## src/rtl/slow_control_readback.sv

```systemverilog
// slow_control_readback: samples MICROROC SR_OUT on SR_CK rises and packs MSB-first 16-bit words for an external FIFO.
// Define READBACK_CRC_EN to add a CRC-16-CCITT of the returned stream on ReadbackCrc.
module slow_control_readback #(
    parameter int SC_BITS        = 592,
    parameter int RS_BITS        = 64,
    parameter int TIMEOUT_CYCLES = 4096
) (
    input  logic        Clk,
    input  logic        reset,
    input  logic        SlowControlOrReadScopeSelect,
    input  logic        ReadbackStart,
    input  logic        SerialClock,
    input  logic        SerialReset,
    input  logic        SerialDataIn,
    output logic        ExternalFifoWriteEn,
    output logic [15:0] ExternalFifoData,
    output logic        ReadbackBusy,
    output logic        ReadbackDone,
    output logic        ReadbackTimeout
`ifdef READBACK_CRC_EN
    ,
    output logic [15:0] ReadbackCrc
`endif
);
    localparam int MAX_BITS = SC_BITS > RS_BITS ? SC_BITS : RS_BITS;
    localparam int BW = $clog2(MAX_BITS + 1);
    localparam int WW = $clog2(TIMEOUT_CYCLES + 1);
    localparam logic [BW-1:0] SC_LEN = BW'(SC_BITS);
    localparam logic [BW-1:0] RS_LEN = BW'(RS_BITS);
    localparam logic [WW-1:0] WD_LAST = WW'(TIMEOUT_CYCLES - 1);

    typedef enum logic [1:0] {IDLE, SHIFT, FLUSH, DONE} state_t;
    state_t state, nextState;

    logic [1:0] clkSync, rstSync, datSync;
    logic clkPrev;
    logic [BW-1:0] bitCnt, bitLen;
    logic [3:0] wordCnt;
    logic [15:0] shiftReg;
    logic [WW-1:0] watchdog;
    logic pendWrite, flushWrite;
    logic rise, accept, serialRst, shiftEn, lastBit, expired;

    assign rise = clkSync[1] & ~clkPrev;
    assign accept = state == IDLE && ReadbackStart;
    assign serialRst = state == SHIFT && !rstSync[1];
    assign shiftEn = state == SHIFT && rstSync[1] && rise;
    assign lastBit = shiftEn && bitCnt + BW'(1) == bitLen;
    assign expired = state == SHIFT && !rise && watchdog == WD_LAST;

    always_ff @(posedge Clk) begin
        if (reset)
            state <= IDLE;
        else
            state <= nextState;
    end

    always_comb begin
        nextState = state == IDLE  ? (ReadbackStart ? SHIFT : IDLE) :
                    state == SHIFT ? (expired ? IDLE : lastBit ? FLUSH : SHIFT) :
                    state == FLUSH ? DONE : IDLE;
    end

    // After the last bit wordCnt holds N mod 16, so a nonzero value means a partial word remains
    always_comb begin
        ReadbackBusy = state != IDLE;
        flushWrite = state == FLUSH && wordCnt != 4'd0;
    end

    always_ff @(posedge Clk) begin
        if (reset) begin
            clkSync <= '0;
            rstSync <= '1;
            datSync <= '0;
            clkPrev <= 1'b0;
            bitLen <= '0;
            bitCnt <= '0;
            wordCnt <= '0;
            shiftReg <= '0;
            watchdog <= '0;
            pendWrite <= 1'b0;
            ExternalFifoWriteEn <= 1'b0;
            ExternalFifoData <= '0;
            ReadbackDone <= 1'b0;
            ReadbackTimeout <= 1'b0;
        end else begin
            clkSync <= {clkSync[0], SerialClock};
            rstSync <= {rstSync[0], SerialReset};
            datSync <= {datSync[0], SerialDataIn};
            clkPrev <= clkSync[1];
            pendWrite <= shiftEn && wordCnt == 4'd15;
            ExternalFifoWriteEn <= pendWrite || flushWrite;
            ExternalFifoData <= pendWrite ? shiftReg :
                                flushWrite ? shiftReg << (5'd16 - {1'b0, wordCnt}) : ExternalFifoData;
            ReadbackDone <= state == DONE;
            ReadbackTimeout <= expired;
            watchdog <= (accept || rise) ? '0 : state == SHIFT ? watchdog + WW'(1) : watchdog;
            if (accept)
                bitLen <= SlowControlOrReadScopeSelect ? SC_LEN : RS_LEN;
            if (accept || serialRst) begin
                bitCnt <= '0;
                wordCnt <= '0;
                shiftReg <= '0;
            end else if (shiftEn) begin
                bitCnt <= bitCnt + BW'(1);
                wordCnt <= wordCnt + 4'd1;
                shiftReg <= {shiftReg[14:0], datSync[1]};
            end
        end
    end

`ifdef READBACK_CRC_EN
    logic [15:0] crc, crcNext;

    assign crcNext = {crc[14:0], 1'b0} ^ ((crc[15] ^ datSync[1]) ? 16'h1021 : 16'h0000);
    assign ReadbackCrc = crc;

    always_ff @(posedge Clk) begin
        if (reset || accept || serialRst)
            crc <= '0;
        else if (shiftEn)
            crc <= crcNext;
    end
`endif
endmodule

```

## config.mk

```make
export PLATFORM = ihp-sg13g2
export DESIGN_NAME = slow_control_readback
export DESIGN_NICKNAME = d
export VERILOG_FILES = /design/src/rtl/slow_control_readback.sv
export SDC_FILE = /design/constraint.sdc
export NUM_CORES = 1
export LEC_CHECK = 0
export ABC_AREA = 1
export BUFFER_PORTS_ARGS = -buffer_cell sg13g2_buf_2
export CORE_ASPECT_RATIO = 0.6
export CORE_MARGIN = 22
export CORE_UTILIZATION = 50
export CTS_CLUSTER_SIZE = 5
export DETAILED_ROUTE_END_ITERATION = 6
export PLACE_DENSITY = 0.72
export SLEW_MARGIN = 20
export SYNTH_ARGS = -nofsm -noshare
export SYNTH_HDL_FRONTEND = slang
export SYNTH_SLANG_ARGS = --single-unit
```

## constraint.sdc

```tcl
create_clock -name Clk -period 1.6 [get_ports Clk]
set_input_delay 0.4 -clock Clk [delete_from_list [all_inputs] [get_ports Clk]]
set_output_delay 0.4 -clock Clk [all_outputs]
set_load 0.05 [all_outputs]
```

# --- After elaboration in Yosys (flattened, before gate mapping) ---
# Cells that the tools add are included.
word_totals:
  wordCells: 57
  reg_bits: 82
  input_bits: 7
  output_inout_bits: 20
op_classes:
  addsub: 4
  n_shift: 1
  eq_ne: 6
  bitwise_logic: 2
  mux: 9
  n_reduce_logical: 20
ops:
  columns: ["op", "n"]
  rows:
  - ["two-way mux 16 bit", 2]
  - ["<< shifter 16 x 5 -> 16 bit", 1]
  - ["adder 13 x 1 -> 13 bit (second input constant)", 1]
  - ["equality test 13 x 12 -> 1 bit (second input constant)", 1]
  - ["adder 10 x 1 -> 10 bit (second input constant)", 1]
  - ["equality test 10 bit", 1]
  - ["two-way mux 10 bit", 1]
  - ["two-way mux 2 bit", 5]
  - ["logical AND 1 bit", 9]
  - ["subtractor 5 x 4 -> 5 bit (first input constant)", 1]
  - ["adder 4 x 1 -> 4 bit (second input constant)", 1]
  - ["equality test 2 bit (second input constant)", 2]
  - ["equality test 4 bit (second input constant)", 1]
  - ["nonzero test 2 bit", 2]
  - ["nonzero test 4 bit", 1]
  - ["OR reduction 2 bit", 2]
  - ["logical OR 1 bit", 3]
  - ["equality test 2 x 1 -> 1 bit (second input constant)", 1]
  - ["zero test 1 bit", 2]
  - ["zero test 2 bit", 1]
  - ["AND 1 bit", 1]
  - ["two-way mux 1 bit", 1]
  - ["NOT 1 bit", 1]

# --- Longest topological paths before layout ---
# Gate-level depths: netlist of run 1.
depth:
  ltp_word: 8
  ltp_mapped: 14
  mapped_depth_nobuf: 13

# --- Worst setup path before layout of run 1 ---
# No wires, ideal clock.
synth_path:
  kind: "register -> register"
  start: "register state[0]"
  end: "register bitCnt[5]"
  setup_time_ns: 0.129
  t_required_ns: 1.471
  setup_slack_ns: 0.275
  path_buffers: 2
  synth_period_minus_slack_ns: 1.325
  arrival_time_ns: 1.196
  path_stages_with_launch: 11
  path_cell_list: "dfrbpq_1 -> inv_8 -> nand2_1 -> nor2b_1 -> nor2_1 -> o21ai_1 -> buf_1 -> inv_1 -> buf_1 -> o21ai_1 -> a21oi_1"
synth_between:
  elab_chain_cells: 4
  word_cells_on_any_way: 8
  classes_between: "1 x eq/ne; 7 x reduce/logical"
synth_lines:
  columns: ["element", "line_no", "rtl"]
  rows:
  - ["start, declared", "33", "state_t state, nextState;"]
  - ["start signal, assigned", "55", "state <= nextState;"]
  - ["equality test 2 x 1 -> 1 bit / zero test 2 bit (equally long branches)", "46, 47, 45", null]
  - ["logical AND 1 bit (on tied branches)", "46, 45", null]
  - ["logical OR 1 bit", "100", "if (accept || serialRst) begin"]
  - ["OR reduction 2 bit (no source line)", null, null]
  - ["end signal, assigned", "105", "bitCnt <= bitCnt + BW'(1);"]
  - ["end, declared", "37", "logic [BW-1:0] bitCnt, bitLen;"]
# Parallel ways exist; a longest one is shown, timed or not.
# A chain may end at the register's enable or synchronous reset.

# --- Final worst setup path of run 1 ---
layout_path:
  start: "register state[0]"
  end: "register watchdog[11]"
layout_between:
  elab_chain_cells: 4
  word_cells_on_any_way: 5
  classes_between: "1 x eq/ne; 4 x reduce/logical"
layout_lines:
  columns: ["element", "line_no", "rtl"]
  rows:
  - ["zero test 2 bit", "45", "assign accept = state == IDLE && ReadbackStart;"]
  - ["logical AND 1 bit", "45", null]
  - ["logical OR 1 bit", "97", "watchdog <= (accept || rise) ? '0 : state == SHIFT ? watchdog + WW'(1) : watchdog;"]
  - ["OR reduction 2 bit (no source line)", null, null]
  - ["end signal, assigned", "97", null]
  - ["end, declared", "40", "logic [WW-1:0] watchdog;"]
# Parallel ways exist; a longest one is shown, timed or not.

==> results.md, run 1 <==
- Final layout net count: 627
- Final worst-path setup slack: 0.0657 ns
- Proportion of synthesized chip area in sequential cells: 0.510
- Overall overflow remaining after global route: 0
- Routed length per placed instance: 21.5 um
- Final routed DRC violation total: 0
- Final Hold Violating Endpoints: 0
- CP Data Arrival Time: 1.70 ns
- CTS resizes: 0
- Number of pins exceeding their max-slew limit in the final report: 0
- Post-route clock period utilization: 0.959
- Dpl hpwl: 10,500 um
- Via count of the routed design: around 3.5k
- Initial cell density of the core: 0.510
- FF-to-FF End: watchdog[11]$_SDFFE_PP0P_
- Distinct cell type count after synthesis: 29
- Reported max-cap violation count: 0
- Maximum single-stage delay on the critical path: approximately 0.23 ns
- Wire length of the first global-routing pass: 21,500 um
- Max Fanout on Critical Path: 6
- H-tree levels: 4
- ANT cells: 0
- Die width: 198 um
- Worst path top cell family by delay: simple AND/OR/NAND/NOR gates
- Initial drt markers: 164
- RSZ-0062 raised after global routing: yes
- Crit path capture type: flip-flop
- Netlist Area Pre-Place: 7110 um^2
- Worst slew pin tran: about 0.34 ns
- Max-fanout violation count: 1
- Kind of critical path: flip-flop to flip-flop
- Pin count of the biggest net entering global routing: 17
- Static power due to leakage: 0.365 uW
- Outcome: finished, violations left
- Die height: between 100 and 150 um
- Final-layout worst hold slack: 0.261 ns
- Core Area: 13,900 um^2
- Post-Syn Instances: 484
- Number of antenna violations at the first check in global routing: 0
- Count of clock tree sinks: 74
- Clock buffer count from CTS: 17
- Number of cells traversed by the worst hold path: 1
- RR Startpoint: state[0]$_SDFF_PP0_
- Slowest stage cell, crit path: sg13g2_dfrbpq_1
- Worst Reg2Reg Path Length in Cells: 10
- Clock transition time at the flip-flop clock pins of the worst setup and hold paths: 0.03 ns
- Power per cell area: 550 nW/um^2
- Core occupancy in the finished layout: 0.629
- CP Cell Sequence: inv_8 -> nor2_2 -> nand3_1 -> nor3_2 -> nand3_1 -> buf_1 -> nor2_1 -> and2_1 -> nor2_1 -> nor3_1
- Master cell of the clock root buffer: sg13g2_buf_8
- Number of detailed-route iterations in the first pass: 4
- Std cell rows: 24
- Fraction of final layout cells with drive strength greater than 1: 0.0978
- Tapcells: 0
- Cell count after placement: 596
- Weighted congestion reported at the end of routability-driven placement: just under 0.5
- Via density per instance: 5.56
- IO Count: 27
- Number of register bits inferred by synthesis: 74
- Full die area: 27,000 um^2
- Post-synthesis to final-layout area growth: 23.3%
- Worst Setup Start Kind: flip-flop
- Final cell count without fillers: 624
- CTS tree: done
- Via count of the first global-routing pass: between 3k and 4k
- Class of the most critical hold timing path: flip-flop to flip-flop
- Maximum buffer depth of the clock tree: 2
- Violations in the final reports: max-fanout violations
- IR Drop Worst-Case VDD: 10.5 mV
- Hold path start: clkSync[0]$_SDFF_PP0_
- Worst Path Required: 1.76 ns
- Minimum clock period: about 1.5 ns
- Yosys Warn Count: 1
- Count of final setup violators: 0
- Maximum clock rate: 652 MHz
- Quantity of I/O buffers inserted on ports: 26
- Sum of routed wire length over all layers: 13,400 um
- Synth Area per Inst: 14.7 um^2
- Skew-Pair Late Insertion Delay: around 0.30 ns
- Ys flop type: sg13g2_dfrbpq_1
- WHS Endpoint: clkSync[1]$_SDFF_PP0_
- Max-Slew Margin vs Limit: 0.863
- Post-placement setup slack: approximately 0.12 ns
- Final ANT Viol Nets: 0
- Buffers & Inverters on Critical Path: 2
- Total design power: 4820 uW
- Setup slack, reg-to-reg: 0.07 ns
- GRT Overall Usage: 0.0698
- Largest clock skew in the final design: 0.00750 ns
registers in the layout, summed over array words and instances (netlist names):
register,count
ReadbackTimeout,1
clkPrev,1
state,2
pendWrite,1
bitLen,2
datSync,2
ExternalFifoData,16
bitCnt,10
shiftReg,16
clkSync,2
ReadbackDone,1
wordCnt,4
ExternalFifoWriteEn,1
rstSync,2
watchdog,13
metrics by stage:
stage | setup TNS (ns) | cell area (um^2)
floorplan | 0 | 7640
finish | 0 | 8770
CTS | 0 | 8730
detailed placement | 0 | 7950
global placement | 0 | 7950
global route | -0.0148 | 8770
report_power, final:
part / switching, uW / internal [uW] / total [uW]
logic: 99.4 / 40.7 / 140
registers: 10.3 / 2530 / 2540
clock network: 637 / 1510 / 2140
synth_stat cells, types with 7 or more instances:
master / n / share of area
sg13g2_nor2_1: 35 / 0.036
sg13g2_nor3_1: 19 / 0.024
sg13g2_buf_1: 16 / 0.016
sg13g2_o21ai_1: 70 / 0.089
sg13g2_a21oi_1: 48 / 0.061
sg13g2_nor2b_1: 10 / 0.013
sg13g2_inv_1: 49 / 0.038
sg13g2_a22oi_1: 7 / 0.011
sg13g2_dfrbpq_1: 74 / 0.51
sg13g2_nand3_1: 19 / 0.024
sg13g2_a21o_1: 8 / 0.014
sg13g2_nand2_1: 77 / 0.079
sg13g2_nand2b_1: 10 / 0.013
how the worst max path moves through the flow:
stage                      startpoint                        end  slack, ns  cells after the start
2_1_floorplan     state[0]$_SDFF_PP0_     bitCnt[5]$_SDFFE_PP0P_       0.28                     10
3_3_place_gp      state[0]$_SDFF_PP0_        state[0]$_SDFF_PP0_       0.18                      9
3_5_place_dp   bitCnt[0]$_SDFFE_PP0P_        state[0]$_SDFF_PP0_       0.12                     11
4_1_cts        bitCnt[0]$_SDFFE_PP0P_        state[0]$_SDFF_PP0_       0.09                     11
5_1_grt           state[0]$_SDFF_PP0_  watchdog[11]$_SDFFE_PP0P_      -0.01                     10
6_report          state[0]$_SDFF_PP0_  watchdog[11]$_SDFFE_PP0P_       0.07                     10
final cells by class:
| cell class | instances | area (um^2) |
|---|---|---|
| Clock buffer | 17 | 749 |
| Clock inverter | 6 | 32.7 |
| Fill cell | 757 | 5170 |
| Inverter | 53 | 307 |
| Multi-Input combinational cell | 333 | 2960 |
| Sequential cell | 74 | 3630 |
| Tie cell | 74 | 537 |
| Timing Repair Buffer | 67 | 553 |
worst register-to-register path: cells and delay by family (launching register included):
family	cells	stage delay, ns
AND/OR/NAND/NOR	8	1.02
flip-flops	1	0.23
buffers and inverters	2	0.15
kinds of logic (layout without fill, tap and decap cells):
kind of cell,Yosys count,in the layout,share of synthesized area
multiplexers,1,1,0.00255
flip-flops,74,74,0.510
XOR/XNOR,5,5,0.0102
AO/OA/AOI/OAI,137,137,0.184
other,1,74,0.00102
AND/OR/NAND/NOR,190,190,0.220
buffers and inverters,76,143,0.0727
layer usage:
metal   GRT usage  wire length (um)  vias up
Metal1          -                 -     1862
Metal2      0.167              6810     1545
Metal3      0.119              6350       60
Metal4          0               256        0
Metal5          0                 0        -
cells in the final DEF (no fill, tap or decap), types with 10 or more instances in the layout:
cell type,count
sg13g2_a21oi_1,48
sg13g2_buf_1,38
sg13g2_dfrbpq_1,74
sg13g2_nor2b_1,10
sg13g2_buf_2,28
sg13g2_o21ai_1,70
sg13g2_nor2_1,35
sg13g2_buf_16,16
sg13g2_nand2b_1,10
sg13g2_nand2_1,77
sg13g2_tiehi,74
sg13g2_nand3_1,19
sg13g2_inv_1,55
sg13g2_nor3_1,19
timing repair:
item | in CTS | in global routing
endpoints found under the setup margin | 0 | 1
setup buffers | 0 | 5
hold buffers | 0 | 0
No activity file was read; power rests on OpenSTA's default activity.
==> inputs of run 2 (changes only) <==
Settings changed: ABC_AREA 1 to 0, PLACE_DENSITY 0.72 to 0.71.
==> results.md, run 2 <==
- Post-route clock period utilization: 0.882 (was 0.959)
- Die width: 205 um (was 198 um)
- Skew-Pair Late Insertion Delay: 0.29 ns (was 0.30 ns)
- Master cell of the clock root buffer: sg13g2_buf_8 (unchanged)
- Proportion of netlist area held by the largest area contributor: 0.464 (was 0.510)
- Ys flop type: sg13g2_dfrbpq_1 (unchanged)
- Footprint of the multi-input gates: 3660 um^2 (was 2960 um^2)
- Distinct cell type count after synthesis: 34 (was 29)
- Via count of the first global-routing pass: 3,609 (was 3,577)
- FF/Latch Area: 3630 um^2 (unchanged)
- Kind of critical path: flip-flop to flip-flop (unchanged)
- Power per cell area: 525 nW/um^2 (was 550 nW/um^2)
- Max-fanout violation count: 1 (unchanged)
- Final layout net count: 591 (was 627)
- Final cell count without fillers: 588 (was 624)
- Worst path top cell family by delay: multiplexers (was simple AND/OR/NAND/NOR gates)
- Most used cells in the layout excluding fill and tap cells: sg13g2_dfrbpq_1 (74), sg13g2_tiehi (74), sg13g2_nand2_1 (55) (was sg13g2_nand2_1 (77), sg13g2_dfrbpq_1 (74), sg13g2_tiehi (74))
- Wire length of the first global-routing pass: 22,600 um (was 21,500 um)
- Std cell rows: 25 (was 24)
- Number of pins exceeding their max-slew limit in the final report: 0 (unchanged)
- Maximum buffer depth of the clock tree: 2 (unchanged)
- Tapcells: 0 (unchanged)
- Yosys Warn Count: 1 (unchanged)
- Number of register bits inferred by synthesis: 74 (unchanged)
- Most used standard cells in the synthesized netlist: sg13g2_dfrbpq_1 (74), sg13g2_nand2_1 (55), sg13g2_nor2_1 (46) (was sg13g2_nand2_1 (77), sg13g2_dfrbpq_1 (74), sg13g2_o21ai_1 (70))
- Final ANT Viol Nets: 0 (unchanged)
- Synth area leaders: sg13g2_dfrbpq_1 (46%), sg13g2_mux4_1 (6.8%), sg13g2_nand2_1 (5.1%), sg13g2_nor2_1 (4.3%), sg13g2_a21oi_1 (4.0%) (was sg13g2_dfrbpq_1 (51%), sg13g2_o21ai_1 (8.9%), sg13g2_nand2_1 (7.9%), sg13g2_a21oi_1 (6.1%), sg13g2_inv_1 (3.8%))
- GRT Overall Usage: 0.0682 (was 0.0698)
- Post-synthesis to final-layout area growth: 19.0% (was 23.3%)
- Quantity of I/O buffers inserted on ports: 26 (unchanged)
- Dpl hpwl: 10,800 um (was 10,500 um)
- Initial drt markers: 323 (was 164)
- Final cell area excluding filler cells: 9290 um^2 (was 8770 um^2)
- Crit path top cell by count: sg13g2_a221oi_1
- Number of cells traversed by the worst hold path: 1 (unchanged)
- RSZ-0062 raised after global routing: no (was yes)
- FF-to-FF End: ExternalFifoData[15]$_SDFFE_PP0P_ (was watchdog[11]$_SDFFE_PP0P_)
- Post-route setup TNS: 0 ns (unchanged)
- Weighted congestion reported at the end of routability-driven placement: 0.500 (was 0.493)
- Worst Setup Start Kind: flip-flop (unchanged)
- WHS Endpoint: datSync[1]$_SDFF_PP0_ (was clkSync[1]$_SDFF_PP0_)
- IR Drop Worst-Case VDD: 24.2 mV (was 10.5 mV)
- Full die area: 28,900 um^2 (was 27,000 um^2)
- Via count of the routed design: 3,546 (was 3,467)
- Reported max-cap violation count: 0 (unchanged)
- Static power due to leakage: 0.414 uW (was 0.365 uW)
- Clock transition time at the flip-flop clock pins of the worst setup and hold paths: 0.03 ns (about the same)
- Outcome: finished, violations left (unchanged)
- Largest area contributor in the netlist: sg13g2_dfrbpq_1 (unchanged)
- Max-Slew Margin vs Limit: 0.834 (was 0.863)
- Filler Cells Inserted: 797 (was 757)
- RR Startpoint: wordCnt[0]$_SDFFE_PP0P_ (was state[0]$_SDFF_PP0_)
- Buffers & Inverters on Critical Path: 2 (unchanged)
- CTS tree: done (unchanged)
- DR WL Metal3: 7070 um (was 6350 um)
- Proportion of synthesized chip area in sequential cells: 0.464 (was 0.510)
- Routed Metal2 length: 6760 um (was 6810 um)
- IO Count: 27 (unchanged)
- Clock buffer count from CTS: 17 (unchanged)
- Die height: 141 um (was 136 um)
- Hold path start: datSync[0]$_SDFF_PP0_ (was clkSync[0]$_SDFF_PP0_)
- Hold-fix buffers, CTS: 0 (unchanged)
- Most frequently used cell type in the post-synthesis netlist: sg13g2_dfrbpq_1 (was sg13g2_nand2_1)
- Buffer count from post-CTS setup fixing: 0 (unchanged)
- Final Hold Violating Endpoints: 0 (unchanged)
- Fraction of final layout cells with drive strength greater than 1: 0.0918 (was 0.0978)
- H-tree levels: 4 (unchanged)
- Number of antenna violations at the first check in global routing: 0 (unchanged)
- Maximum clock rate: 709 MHz (was 652 MHz)
- Uppermost routed layer: Metal5 (was Metal4)
- Netlist Area Pre-Place: 7810 um^2 (was 7110 um^2)
- Minimum clock period: 1.41 ns (was 1.53 ns)
- Final-layout worst hold slack: 0.256 ns (was 0.261 ns)
- ANT cells: 0 (unchanged)
- Largest clock skew in the final design: 0.00231 ns (was 0.00750 ns)
- CTS resizes: 0 (unchanged)
- Crit path capture type: flip-flop (unchanged)
- Violations in the final reports: max-fanout violations (unchanged)
- Registers with the most flip-flops: ExternalFifoData (16), shiftReg (16), watchdog (13) (unchanged)
- Sum of routed wire length over all layers: 14,200 um (was 13,400 um)
- CP Data Arrival Time: 1.57 ns (was 1.70 ns)
- Worst slew pin tran: 0.416 ns (was 0.343 ns)
- CP Cell Sequence: buf_2 -> buf_1 -> mux4_1 -> mux2_1 -> a221oi_1 -> a221oi_1 (was inv_8 -> nor2_2 -> nand3_1 -> nor3_2 -> nand3_1 -> buf_1 -> nor2_1 -> and2_1 -> nor2_1 -> nor3_1)
- Initial cell density of the core: 0.514 (was 0.510)
- Overall overflow remaining after global route: 0 (unchanged)
- Worst Reg2Reg Path Length in Cells: 6 (was 10)
- Synth Area per Inst: 16.7 um^2 (was 14.7 um^2)
- Pin count of the biggest net entering global routing: 17 (unchanged)
- Count of clock tree sinks: 74 (unchanged)
- Number of detailed-route iterations in the first pass: 4 (unchanged)
- Cell count after placement: 565 (was 596)
- Final routed DRC violation total: 0 (unchanged)
- Count of final setup violators: 0 (unchanged)
- Total Metal4 wirelength after detailed routing: 405 um (was 256 um)
- Via density per instance: 6.03 (was 5.56)
- Routed length per placed instance: 24.2 um (was 21.5 um)
- Core Area: 15,200 um^2 (was 13,900 um^2)
- Maximum single-stage delay on the critical path: 0.27 ns (was 0.23 ns)
- Class of the most critical hold timing path: flip-flop to flip-flop (unchanged)
- Worst Path Required: 1.76 ns (about the same)
- Setup slack, reg-to-reg: 0.19 ns (was 0.07 ns)
- Placed Instance Area: 8510 um^2 (was 7950 um^2)
- Post-Syn Instances: 467 (was 484)
- Max Fanout on Critical Path: 8 (was 6)
- Slowest stage cell, crit path: sg13g2_mux4_1 (was sg13g2_dfrbpq_1)
## run 2: stage by stage
stage	power, uW	setup WS, ns	utilization
2_1_floorplan	2730	0.427	-
3_3_place_gp	2760	0.285	0.560
3_5_place_dp	2760	0.229	0.560
4_1_cts	4920	0.235	0.612
5_1_grt	5020	0.132	0.612
6_report	4880	0.189	0.612
## run 2: area by class of cell
| type | instances | area share |
|---|---|---|
| tie cells | 74 | 0.0578 |
| flip-flops and latches | 74 | 0.390 |
| multi-input cells | 327 | 0.394 |
| clock inverters | 6 | 0.00351 |
| inverters | 17 | 0.00996 |
| clock buffers | 17 | 0.0806 |
| repair buffers | 73 | 0.0642 |
## run 2: worst max-delay path by stage
stage / start / depth (start not counted) / to / slack [ns]
2_1_floorplan: wordCnt[2]$_SDFFE_PP0P_ / 8 / ExternalFifoData[15]$_SDFFE_PP0P_ / 0.43
3_3_place_gp: wordCnt[0]$_SDFFE_PP0P_ / 6 / ExternalFifoData[15]$_SDFFE_PP0P_ / 0.28
3_5_place_dp: wordCnt[0]$_SDFFE_PP0P_ / 6 / ExternalFifoData[15]$_SDFFE_PP0P_ / 0.23
4_1_cts: wordCnt[0]$_SDFFE_PP0P_ / 6 / ExternalFifoData[15]$_SDFFE_PP0P_ / 0.24
5_1_grt: state[0]$_SDFF_PP0_ / 5 / bitCnt[7]$_SDFFE_PP0P_ / 0.13
6_report: wordCnt[0]$_SDFFE_PP0P_ / 6 / ExternalFifoData[15]$_SDFFE_PP0P_ / 0.19
## run 2: cell families after synthesis
kind of cell              count (synthesis)  synth area share
muxes                                    25            0.0939
AOI/OAI and AO/OA                        81             0.110
and+or+nand+nor                         196             0.218
xor gates and xnor gates                 25            0.0465
DFF                                      74             0.464
buffers and inverters                    65            0.0662
other                                     1          0.000929
## run 2: worst reg2reg max path: stages, from the launching register on
cell             delay [ns]
sg13g2_dfrbpq_1        0.25
sg13g2_buf_2           0.18
sg13g2_buf_1           0.18
sg13g2_mux4_1          0.27
sg13g2_mux2_1          0.12
sg13g2_a221oi_1        0.18
sg13g2_a221oi_1        0.11
## run 2: layer usage
layer | up-vias | GRT usage
Metal5 | - | 0
Metal1 | 1853 | -
Metal4 | 2 | 0.000312
Metal2 | 1593 | 0.153
Metal3 | 98 | 0.123
## run 2: power by group
group / switching, uW / total, uW / internal, uW
registers: 15.2 / 2550 / 2540
clock network: 634 / 2140 / 1510
logic: 126 / 192 / 65.9
==> inputs of run 3 (changes only) <==
Settings changed: REMOVE_ABC_BUFFERS set to 1.
==> results.md, run 3 (same netlist as run 2, synthesis figures left out) <==
- Cell-internal power: 4110 uW (about the same)
- GRT Overall Usage: 0.0726 (was 0.0682)
- ANT cells: 0 (unchanged)
- Largest clock skew in the final design: 0.00972 ns (was 0.00231 ns)
- Clock buffer count from CTS: 17 (unchanged)
- Via count of the first global-routing pass: 3,666 (was 3,609)
- Worst Setup Start Kind: flip-flop (unchanged)
- Master cell of the clock root buffer: sg13g2_buf_8 (unchanged)
- Net switching fraction of the power: 0.162 (was 0.159)
- Quantity of I/O buffers inserted on ports: 26 (unchanged)
- Die height: 141 um (unchanged)
- Post-route clock period utilization: 0.948 (was 0.882)
- Power per cell area: 528 nW/um^2 (was 525 nW/um^2)
- Final ANT Viol Nets: 0 (unchanged)
- WHS Endpoint: datSync[0]$_SDFF_PP0_ (was datSync[1]$_SDFF_PP0_)
- Maximum buffer depth of the clock tree: 2 (unchanged)
- Kind of critical path: flip-flop to flip-flop (unchanged)
- Final cell area excluding filler cells: 9290 um^2 (unchanged)
- Final Hold Violating Endpoints: 0 (unchanged)
- Proportion of power drawn by combinational gates: 0.041 (was 0.039)
- Core Area: 15,200 um^2 (unchanged)
- Number of pins exceeding their max-slew limit in the final report: 0 (unchanged)
- Routed length per placed instance: 25.8 um (was 24.2 um)
- Maximum clock rate: 659 MHz (was 709 MHz)
- Initial drt markers: 317 (was 323)
- Static power due to leakage: 0.417 uW (was 0.414 uW)
- Buffers & Inverters on Critical Path: 1 (was 2)
- Slowest stage cell, crit path: sg13g2_nor4_1 (was sg13g2_mux4_1)
- Class of the most critical hold timing path: input port to flip-flop (was flip-flop to flip-flop)
- Via density per instance: 6.05 (was 6.03)
- Pin count of the biggest net entering global routing: 17 (unchanged)
- RSZ-0062 raised after global routing: no (unchanged)
- Initial cell density of the core: 0.514 (unchanged)
- Worst Reg2Reg Path Length in Cells: 6 (unchanged)
- Most used cells in the layout excluding fill and tap cells: sg13g2_dfrbpq_1 (74), sg13g2_tiehi (74), sg13g2_nand2_1 (55) (unchanged)
- H-tree levels: 4 (unchanged)
- Wire length of the first global-routing pass: 23,900 um (was 22,600 um)
- Max-fanout violation count: 1 (unchanged)
- Skew-Pair Late Insertion Delay: 0.30 ns (was 0.29 ns)
- Post-synthesis to final-layout area growth: 19.0% (unchanged)
- Clock transition time at the flip-flop clock pins of the worst setup and hold paths: 0.03 ns (about the same)
- Hold path start: SerialDataIn (was datSync[0]$_SDFF_PP0_)
- Worst path top cell family by delay: simple AND/OR/NAND/NOR gates (was multiplexers)
- Total design power: 4900 uW (was 4880 uW)
- Final worst-path setup slack: 0.0836 ns (was 0.189 ns)
- Switching component of the power: 796 uW (was 775 uW)
- Sum of routed wire length over all layers: 15,200 um (was 14,200 um)
- Number of antenna violations at the first check in global routing: 0 (unchanged)
- Number of detailed-route iterations in the first pass: 4 (unchanged)
- Reported max-cap violation count: 0 (unchanged)
- Outcome: finished, violations left (unchanged)
- Number of cells traversed by the worst hold path: 2 (was 1)
- Die width: 205 um (unchanged)
- Crit path capture type: flip-flop (unchanged)
- Overall overflow remaining after global route: 0 (unchanged)
- Minimum clock period: 1.52 ns (was 1.41 ns)
- IR Drop Worst-Case VDD: 8.46 mV (was 24.2 mV)
- Clock group share of total power: 0.439 (was 0.438)
- Via count of the routed design: 3,556 (was 3,546)
- Filler Cells Inserted: 788 (was 797)
- Tapcells: 0 (unchanged)
- CP Data Arrival Time: 1.67 ns (was 1.57 ns)
- CTS tree: done (unchanged)
- IO Count: 27 (unchanged)
- Full die area: 28,900 um^2 (unchanged)
- Sequential group share of total power: 0.520 (was 0.522)
- FF-to-FF End: ExternalFifoData[11]$_SDFFE_PP0P_ (was ExternalFifoData[15]$_SDFFE_PP0P_)
- Dpl hpwl: 11,500 um (was 10,800 um)
- Count of final setup violators: 0 (unchanged)
- Placed Instance Area: 8510 um^2 (unchanged)
- Post-placement setup slack: 0.192 ns (was 0.229 ns)
- CTS resizes: 0 (unchanged)
- Hold-fix buffers, CTS: 0 (unchanged)
- Worst slew pin tran: 0.380 ns (was 0.416 ns)
- Count of clock tree sinks: 74 (unchanged)
- RR Startpoint: wordCnt[0]$_SDFFE_PP0P_ (unchanged)
- Std cell rows: 25 (unchanged)
- CP Cell Sequence: buf_1 -> nor4_1 -> nor2_1 -> nand2_1 -> a22oi_1 -> a221oi_1 (was buf_2 -> buf_1 -> mux4_1 -> mux2_1 -> a221oi_1 -> a221oi_1)
- Maximum single-stage delay on the critical path: 0.32 ns (was 0.27 ns)
- Violations in the final reports: max-fanout violations (unchanged)
- Setup slack, reg-to-reg: 0.08 ns (was 0.19 ns)
- Buffer count from post-CTS setup fixing: 0 (unchanged)
- Final routed DRC violation total: 0 (unchanged)
- Weighted congestion reported at the end of routability-driven placement: 0.511 (was 0.500)
- Worst Path Required: 1.75 ns (was 1.76 ns)
- Fraction of final layout cells with drive strength greater than 1: 0.0884 (was 0.0918)
- Final layout net count: 591 (unchanged)
- Registers with the most flip-flops: ExternalFifoData (16), shiftReg (16), watchdog (13) (unchanged)
- Max-Slew Margin vs Limit: 0.849 (was 0.834)
- Max Fanout on Critical Path: 7 (was 8)
==> run 3: how the worst max path moves through the flow <==
stage	slack (ns)	cells after the start	endpoint	start
6_report	0.08	6	ExternalFifoData[11]$_SDFFE_PP0P_	wordCnt[0]$_SDFFE_PP0P_
4_1_cts	0.17	6	ExternalFifoData[14]$_SDFFE_PP0P_	wordCnt[1]$_SDFFE_PP0P_
5_1_grt	0.02	6	ExternalFifoData[14]$_SDFFE_PP0P_	wordCnt[1]$_SDFFE_PP0P_
3_5_place_dp	0.19	6	ExternalFifoData[11]$_SDFFE_PP0P_	wordCnt[0]$_SDFFE_PP0P_
2_1_floorplan	-0.01	5	ExternalFifoData[15]$_SDFFE_PP0P_	wordCnt[1]$_SDFFE_PP0P_
3_3_place_gp	0.21	6	ExternalFifoData[13]$_SDFFE_PP0P_	wordCnt[1]$_SDFFE_PP0P_
==> run 3: final cells by class <==
cell class	count	area, um^2	area share
multi-input cells	327	3660	0.394
inverters	17	92.5	0.00996
clock buffers	17	749	0.0806
clock inverters	6	32.7	0.00351
tie cells	74	537	0.0578
flip-flops and latches	74	3630	0.390
repair buffers	73	597	0.0642
==> run 3: power groups by stage <==
stage          Clock [uW]  Combinational (uW)  Sequential, uW
3_3_place_gp            0                 194            2570
3_5_place_dp            0                 196            2570
6_report             2150                 201            2550
4_1_cts              2180                 197            2550
2_1_floorplan           0                 120            2580
5_1_grt              2260                 222            2550
==> run 3: through the flow <==
| stage | hold slack, ns | TNS (ns) | instances | util |
|---|---|---|---|---|
| 2_1_floorplan | 0.243 | -0.0113 | 492 | - |
| 3_5_place_dp | 0.252 | 0 | 565 | 0.560 |
| 3_3_place_gp | 0.250 | 0 | 565 | 0.560 |
| 4_1_cts | 0.237 | 0 | 588 | 0.612 |
| 6_report | 0.252 | 0 | 588 | 0.612 |
| 5_1_grt | 0.218 | 0 | 588 | 0.612 |
==> run 3: layer usage <==
| metal | up-vias | routed length (um) | global-route usage | share of wire |
|---|---|---|---|---|
| Metal1 | 1847 | - | - | - |
| Metal2 | 1609 | 6950 | 0.154 | 0.46 |
| Metal3 | 94 | 7740 | 0.138 | 0.51 |
| Metal4 | 6 | 405 | 0 | 0.027 |
| Metal5 | - | 69 | 0 | 0.0045 |
